--- config.mk ---
export PLATFORM = ihp-sg13g2
export DESIGN_NAME = instruction_decoder
export DESIGN_NICKNAME = d
export VERILOG_FILES = /design/src/rtl/instruction_decoder_pkg.sv /design/src/rtl/instruction_decoder_comb.sv /design/src/rtl/instruction_decoder.sv
export SDC_FILE = /design/constraint.sdc
export NUM_CORES = 1
export LEC_CHECK = 0
export BUFFER_PORTS_ARGS = -buffer_cell sg13g2_buf_1
export CAP_MARGIN = 20
export CORE_ASPECT_RATIO = 0.7
export CORE_MARGIN = 22
export CORE_UTILIZATION = 25
export CTS_BUF_LIST = sg13g2_buf_8 sg13g2_buf_16
export CTS_CLUSTER_SIZE = 5
export DETAILED_ROUTE_END_ITERATION = 7
export SYNTH_ARGS = -nofsm -noshare
export SYNTH_HDL_FRONTEND = slang
export SYNTH_SLANG_ARGS = --single-unit
--- constraint.sdc ---
create_clock -name clk -period 1.3 [get_ports clk]
set_input_delay 0.26 -clock clk [delete_from_list [all_inputs] [get_ports clk]]
set_output_delay 0.26 -clock clk [all_outputs]
set_load 0.02 [all_outputs]
--- src/rtl/instruction_decoder_pkg.sv ---
// Shared definitions for the instruction decoder.
// Contents: instruction type codes, ALU and branch condition codes,
// accelerator command codes, architectural register-address constants,
// and the packed struct that carries one complete decode result.
package instruction_decoder_pkg;

    // Instruction type field instr[31:29]
    localparam logic [2:0] TYPE_ALU_I  = 3'b000;
    localparam logic [2:0] TYPE_ALU_R  = 3'b001;
    localparam logic [2:0] TYPE_LOAD   = 3'b010;
    localparam logic [2:0] TYPE_BRANCH = 3'b011;
    localparam logic [2:0] TYPE_SYS    = 3'b111;

    // funct6 values selecting the two defined TYPE_SYS operations
    localparam logic [5:0] FUNCT6_JUMP  = 6'b000_111;
    localparam logic [5:0] FUNCT6_ACCEL = 6'b111_111;

    // ALU operation codes (the decoder only forwards these)
    localparam logic [2:0] ALU_MUL = 3'b000;
    localparam logic [2:0] ALU_SUB = 3'b001;
    localparam logic [2:0] ALU_AND = 3'b010;
    localparam logic [2:0] ALU_SLL = 3'b011;
    localparam logic [2:0] ALU_ADD = 3'b100;
    localparam logic [2:0] ALU_SRL = 3'b101;
    localparam logic [2:0] ALU_OR  = 3'b110;
    localparam logic [2:0] ALU_XOR = 3'b111;

    // Branch condition codes; 110/111 never take the branch
    localparam logic [2:0] BR_BEQ  = 3'b000;
    localparam logic [2:0] BR_BNE  = 3'b001;
    localparam logic [2:0] BR_BLT  = 3'b010;
    localparam logic [2:0] BR_BGE  = 3'b011;
    localparam logic [2:0] BR_BLTU = 3'b100;
    localparam logic [2:0] BR_BGEU = 3'b101;

    // Accelerator command codes, instr[9:6]
    localparam logic [3:0] ACC_DECODE_LAYER       = 4'd0;
    localparam logic [3:0] ACC_COMPUTE_GRID       = 4'd1;
    localparam logic [3:0] ACC_DECODE_LAYER_INFO  = 4'd2;
    localparam logic [3:0] ACC_COMPUTE_IFMAP      = 4'd3;
    localparam logic [3:0] ACC_SEND_LAYER_INFO    = 4'd4;
    localparam logic [3:0] ACC_LOAD_WEIGHTS       = 4'd5;
    localparam logic [3:0] ACC_LOAD_BIAS          = 4'd6;
    localparam logic [3:0] ACC_SEND_SYSTOLIC_DATA = 4'd7;
    localparam logic [3:0] ACC_SET_IFMAP_O        = 4'd8;
    localparam logic [3:0] ACC_SEND_OPTIMAL_MOVE  = 4'd9;
    localparam int         ACC_NUM_CMDS           = 10;

    // Architectural register addresses
    localparam logic [7:0] REG_ZERO              = 8'h00;
    localparam logic [7:0] REG_LAYER_CURRENT_NUM = 8'h08;
    localparam logic [7:0] REG_LAYER_INFO        = 8'h0B;
    localparam logic [7:0] REG_WEIGHT_HEIGHT     = 8'h0C;
    localparam logic [7:0] REG_WEIGHT_WIDTH      = 8'h0D;
    localparam logic [7:0] REG_WEIGHT_LENGTH     = 8'h15;
    localparam logic [7:0] REG_DNN_OUT           = 8'h17;

    // One complete decode result; accel bit i is command code i.
    typedef struct packed {
        logic [7:0]  src1_addr;
        logic [7:0]  src2_addr;
        logic [11:0] immediate;
        logic [7:0]  rd_addr;
        logic [2:0]  alu_funct;
        logic [2:0]  br_funct;
        logic        pc_sel;
        logic        jump_sel;
        logic        src2_sel;
        logic        wrd_sel;
        logic        wrd_en;
        logic [ACC_NUM_CMDS-1:0] accel;
    } decode_t;

endpackage

--- src/rtl/instruction_decoder_comb.sv ---
// Combinational decode of one 32-bit instruction word into a decode_t.
// Ports:
//   instr  - instruction word
//   dec    - decode result (to be registered by the parent)
// Every field not used by the decoded type is left at zero; unknown
// types and unlisted TYPE_SYS functions produce an all-zero NOP.
module instr_decode_comb
    import instruction_decoder_pkg::*;
(
    input  logic [31:0] instr,
    output decode_t     dec
);

    logic [2:0]  itype;
    logic [5:0]  funct6;
    logic [7:0]  rs1_addr;
    logic [7:0]  rs2_addr;
    logic [7:0]  rd_addr;
    logic [11:0] imm_i;
    logic [11:0] imm_b;
    logic [3:0]  acc_code;

    assign itype    = instr[31:29];
    assign funct6   = instr[28:23];
    assign rs1_addr = {3'b000, instr[22:18]};
    assign rs2_addr = {3'b000, instr[17:13]};
    assign rd_addr  = {2'b00, instr[5:0]};
    assign imm_i    = instr[17:6];
    assign imm_b    = instr[11:0];
    assign acc_code = instr[9:6];

    always_comb begin
        dec = '0;
        unique case (itype)
            TYPE_ALU_I: begin
                dec.src1_addr = rs1_addr;
                dec.immediate = imm_i;
                dec.rd_addr   = rd_addr;
                dec.alu_funct = funct6[5:3];
                dec.src2_sel  = 1'b1;
                dec.wrd_en    = 1'b1;
            end
            TYPE_ALU_R: begin
                dec.src1_addr = rs1_addr;
                dec.src2_addr = rs2_addr;
                dec.rd_addr   = rd_addr;
                dec.alu_funct = funct6[5:3];
                dec.wrd_en    = 1'b1;
            end
            TYPE_LOAD: begin
                // Address is rs1 + imm, so the ALU is forced to ADD.
                dec.src1_addr = rs1_addr;
                dec.immediate = imm_i;
                dec.rd_addr   = rd_addr;
                dec.alu_funct = ALU_ADD;
                dec.src2_sel  = 1'b1;
                dec.wrd_sel   = 1'b1;
                dec.wrd_en    = 1'b1;
            end
            TYPE_BRANCH: begin
                dec.src1_addr = rs1_addr;
                dec.src2_addr = rs2_addr;
                dec.immediate = imm_b;
                dec.br_funct  = funct6[5:3];
                dec.pc_sel    = 1'b1;
            end
            TYPE_SYS: begin
                if (funct6 == FUNCT6_JUMP) begin
                    dec.immediate = imm_b;
                    dec.pc_sel    = 1'b1;
                    dec.jump_sel  = 1'b1;
                end else if (funct6 == FUNCT6_ACCEL) begin
                    // One-hot strobe; codes 10..15 are reserved and idle.
                    if (acc_code < 4'(ACC_NUM_CMDS)) begin
                        dec.accel = ACC_NUM_CMDS'(1) << acc_code;
                    end
                end
            end
            default: dec = '0;
        endcase
    end

endmodule

--- src/rtl/instruction_decoder.sv ---
// Registered instruction decoder. Decode of instr sampled at a rising
// edge appears on the outputs after that edge (1-cycle latency).
// Ports:
//   clk, rst           - clock, synchronous active-high reset (clears all outputs)
//   instr              - 32-bit instruction word
//   src1/src2_addr     - register read addresses
//   immediate          - decoded 12-bit immediate
//   rd_addr            - writeback address
//   alu_funct/br_funct - ALU op and branch condition
//   pc_sel, jump_sel, src2_sel, wrd_sel, wrd_en - control strobes
//   decode_layer .. send_optimal_move - one-hot accelerator commands
module instruction_decoder
    import instruction_decoder_pkg::*;
(
    input  logic        clk,
    input  logic        rst,
    input  logic [31:0] instr,
    output logic [7:0]  src1_addr,
    output logic [7:0]  src2_addr,
    output logic [11:0] immediate,
    output logic [7:0]  rd_addr,
    output logic [2:0]  alu_funct,
    output logic [2:0]  br_funct,
    output logic        pc_sel,
    output logic        jump_sel,
    output logic        src2_sel,
    output logic        wrd_sel,
    output logic        wrd_en,
    output logic        decode_layer,
    output logic        compute_grid,
    output logic        decode_layer_info,
    output logic        compute_ifmap,
    output logic        send_layer_info,
    output logic        load_weights,
    output logic        load_bias,
    output logic        send_systolic_data,
    output logic        set_ifmap_o,
    output logic        send_optimal_move
);

    decode_t dec_next;
    decode_t dec_q;

    instr_decode_comb u_decode (
        .instr (instr),
        .dec   (dec_next)
    );

    always_ff @(posedge clk) begin
        if (rst) begin
            dec_q <= '0;
        end else begin
            dec_q <= dec_next;
        end
    end

    assign src1_addr          = dec_q.src1_addr;
    assign src2_addr          = dec_q.src2_addr;
    assign immediate          = dec_q.immediate;
    assign rd_addr            = dec_q.rd_addr;
    assign alu_funct          = dec_q.alu_funct;
    assign br_funct           = dec_q.br_funct;
    assign pc_sel             = dec_q.pc_sel;
    assign jump_sel           = dec_q.jump_sel;
    assign src2_sel           = dec_q.src2_sel;
    assign wrd_sel            = dec_q.wrd_sel;
    assign wrd_en             = dec_q.wrd_en;
    assign decode_layer       = dec_q.accel[ACC_DECODE_LAYER];
    assign compute_grid       = dec_q.accel[ACC_COMPUTE_GRID];
    assign decode_layer_info  = dec_q.accel[ACC_DECODE_LAYER_INFO];
    assign compute_ifmap      = dec_q.accel[ACC_COMPUTE_IFMAP];
    assign send_layer_info    = dec_q.accel[ACC_SEND_LAYER_INFO];
    assign load_weights       = dec_q.accel[ACC_LOAD_WEIGHTS];
    assign load_bias          = dec_q.accel[ACC_LOAD_BIAS];
    assign send_systolic_data = dec_q.accel[ACC_SEND_SYSTOLIC_DATA];
    assign set_ifmap_o        = dec_q.accel[ACC_SET_IFMAP_O];
    assign send_optimal_move  = dec_q.accel[ACC_SEND_OPTIMAL_MOVE];

endmodule

==> results.sh <==
export IMPL_multiInputGateArea_um2=1070
export IMPL_final_cell_mix="buf_1 (95), dfrbpq_1 (49), tiehi (49)"
export IMPL_synth_cells=185
export IMPL_dp_hpwl_um=7250
export IMPL_powerDensity_nw_per_um2=658
export IMPL_cts_setup_buffers=0
export IMPL_p_switching_uw=531
export IMPL_synth_compound_area_share_pct=5.17
export IMPL_ys_ff_latch=49
export IMPL_die_x_um=189
export IMPL_ys_seq_area_share_pct=65.1
export IMPL_fin_cells=334
export IMPL_postCtsHoldBufs=0
export IMPL_tap_cells=0
export IMPL_clockBufferDepth=2
export IMPL_synthMuxAreaShare_pct=0
export IMPL_worstSetupStartpointType="primary input"
export IMPL_htreeDepth=3
export IMPL_cp_required_ps=1330
export IMPL_drv_fanout=0
export IMPL_cp_arrival_ps=1000
export IMPL_final_nets=363
export IMPL_finalHoldViolCount=0
export IMPL_antenna_found_initial=0
export IMPL_post_route_min_period_ps=971
export IMPL_critical_path_class="in2reg"
export IMPL_rsz0062_at_grt="false"
export IMPL_port_buffers=82
export IMPL_wire_per_inst_um=25.9
export IMPL_drtIter0Drc=46
export IMPL_drtAntennaViolNets=0
export IMPL_holdWs_ps=222
export IMPL_peakVddDrop_uv=6860
export IMPL_grt_pass1_vias=1605
export IMPL_hold_path_class="in2reg"
export IMPL_slew_violations=0
export IMPL_p_leak_nw=599
export IMPL_area_delta_synth_final_pct=32.0
export IMPL_highest_layer="Metal4"
export IMPL_tightest_slew_ps=305
export IMPL_io_pins=91
export IMPL_crit_top_cell="buf_1"
export IMPL_power_frac_comb_pct=5.9
export IMPL_period_share_pct=74.7
export IMPL_ys_types=25
export IMPL_p_seq_share_pct=65.3
export IMPL_wl_metal2_um=4150
export IMPL_globalplace_congestion=0.568
export IMPL_dr_wl_metal4_um=78
export IMPL_synthXorXnorAreaFrac_pct=0
export IMPL_cap_violations=0
export IMPL_p_sw_share_pct=16.6
export IMPL_vias=1514
export IMPL_cts_sinks=49
export IMPL_rows=26
export IMPL_max_freq_mhz=1030
export IMPL_crit_path_max_incr_delay_ps=180
export IMPL_placedCellCount=318
export IMPL_drive_above_1_share_pct=3.59
export IMPL_grt_pass1_wl_um=12300
export IMPL_track_usage_pct=4.32
export IMPL_slew_headroom_pct=87.8
export IMPL_cts_made_buffers=9
export IMPL_final_common_cell="buf_1"
export IMPL_slowest_stage="nor3_1"
export IMPL_yosys_area_share_simple_pct=23.9
export IMPL_initial_utilization_pct=25.9
export IMPL_core_region_area_um2=14200
export IMPL_synth_warnings=1
export IMPL_avgSynthCellArea_um2=19.9
export IMPL_diodes=0
export IMPL_seqCellArea_um2=2400
export IMPL_cts_resized_gates=0
export IMPL_critPathCaptureType="register"
export IMPL_dr_pass1_iters=4
export IMPL_status="finished, final reports clean"
export IMPL_metal3_wirelength_um=4430
export IMPL_worstPathMaxFanout=8
export IMPL_internal_power_mw=2.67
export IMPL_cts_root_buf="buf_8"
export IMPL_fillCellCount=951
export IMPL_synth_comb_area_leader="simple AND/OR/NAND/NOR gates"
export IMPL_die_h_um=146
export IMPL_path_clk_slew_ps=30
export IMPL_drc=0
export IMPL_power_frac_clock_pct=28.9
export IMPL_avgViaCountPerCell=4.53
export IMPL_setup_viol_count_final=0
export IMPL_grt_max_degree=9
export IMPL_cts_tree="built"
export IMPL_wl_um=8660
export IMPL_die_area_um2=27500
export IMPL_crit_chain="buf_1 > nor3_1 > nand4_1 > buf_1 > o21ai_1"
export IMPL_grt_remaining_overflow=0
export IMPL_synth_area_um2=3690
export IMPL_setup_tns_ps=0
-- cell families after synthesis --
group / after synthesis
other: 2
flip-flops: 49
AND/OR/NAND/NOR: 88
buffers and inverters: 25
AO/OA/AOI/OAI: 21
-- final timing paths --
| kind | endpoint | start | slack [ps] | cells after the start |
|---|---|---|---|---|
| worst max-delay path | immediate[10]$_SDFF_PP0_ | instr[28] | 330 | 5 |
| worst min-delay path | src1_addr[3]$_SDFF_PP0_ | instr[21] | 220 | 2 |
-- area by class of cell --
class                      count  share of cell area [%]
timing repair buffer          95                    14.2
clock buffer                   9                    4.36
inverter                       8                   0.895
sequential                    49                    49.3
multi-input combinational    109                    22.0
clock inverter                 7                   0.783
tie                           57                    8.50
-- worst max-delay path, delay by kind of cell --
kind,cells,cell delay [ps]
AND/OR/NAND/NOR,2,320
buffers and inverters,2,260
AO/OA/AOI/OAI,1,160
-- through the flow --
step           instance area, um^2  power, mW  utilization, %  setup slack, ps
6_report                      4870       3.20            34.2              329
4_1_cts                       4870       3.24            34.2              328
2_1_floorplan                 4090       2.23               -              380
5_1_grt                       4870       3.31            34.2              267
3_5_place_dp                  4620       2.30            32.4              158
3_3_place_gp                  4620       2.30            32.4              176
-- cells in the mapped netlist (all sizes together) --
| master | count | area [um^2] |
|---|---|---|
| and2 | 28 | 254 |
| o21ai | 20 | 181 |
| nor2 | 4 | 29.0 |
| nor2b | 9 | 81.6 |
| nand2 | 6 | 43.5 |
| a21oi | 1 | 9.07 |
| buf | 17 | 158 |
| tielo | 1 | 7.26 |
| nor3 | 5 | 52.6 |
| nand4 | 1 | 10.9 |
| nor4 | 6 | 87.1 |
| or2 | 4 | 36.3 |
| and4 | 2 | 29.0 |
| nand3 | 2 | 18.1 |
| dfrbpq | 49 | 2400 |
| nand3b | 1 | 12.7 |
| inv | 8 | 43.5 |
| and3 | 12 | 152 |
| tiehi | 1 | 7.26 |
| nand2b | 8 | 72.6 |
-- flip-flops by register name, summed over array words and instances, names as in the netlist --
name                count
rd_addr                 6
decode_layer            1
send_systolic_data      1
src2_sel                1
load_weights            1
immediate              12
br_funct                3
pc_sel                  1
wrd_sel                 1
load_bias               1
compute_ifmap           1
src2_addr               5
src1_addr               5
alu_funct               3
send_layer_info         1
wrd_en                  1
compute_grid            1
decode_layer_info       1
set_ifmap_o             1
send_optimal_move       1
jump_sel                1
-- power by group through the flow --
stage | clock, mW | sequential, mW | combinational (mW)
2_1_floorplan | 0 | 2.13 | 0.0939
3_3_place_gp | 0 | 2.11 | 0.185
4_1_cts | 0.959 | 2.09 | 0.189
3_5_place_dp | 0 | 2.11 | 0.188
6_report | 0.925 | 2.09 | 0.188
5_1_grt | 1.01 | 2.09 | 0.212
-- layer usage --
metal	GRT usage (%)	vias up
Metal4	0	0
Metal3	7.90	21
Metal1	-	872
Metal5	0	-
Metal2	9.55	621
Note: power is estimated with default switching activity, not from simulation.
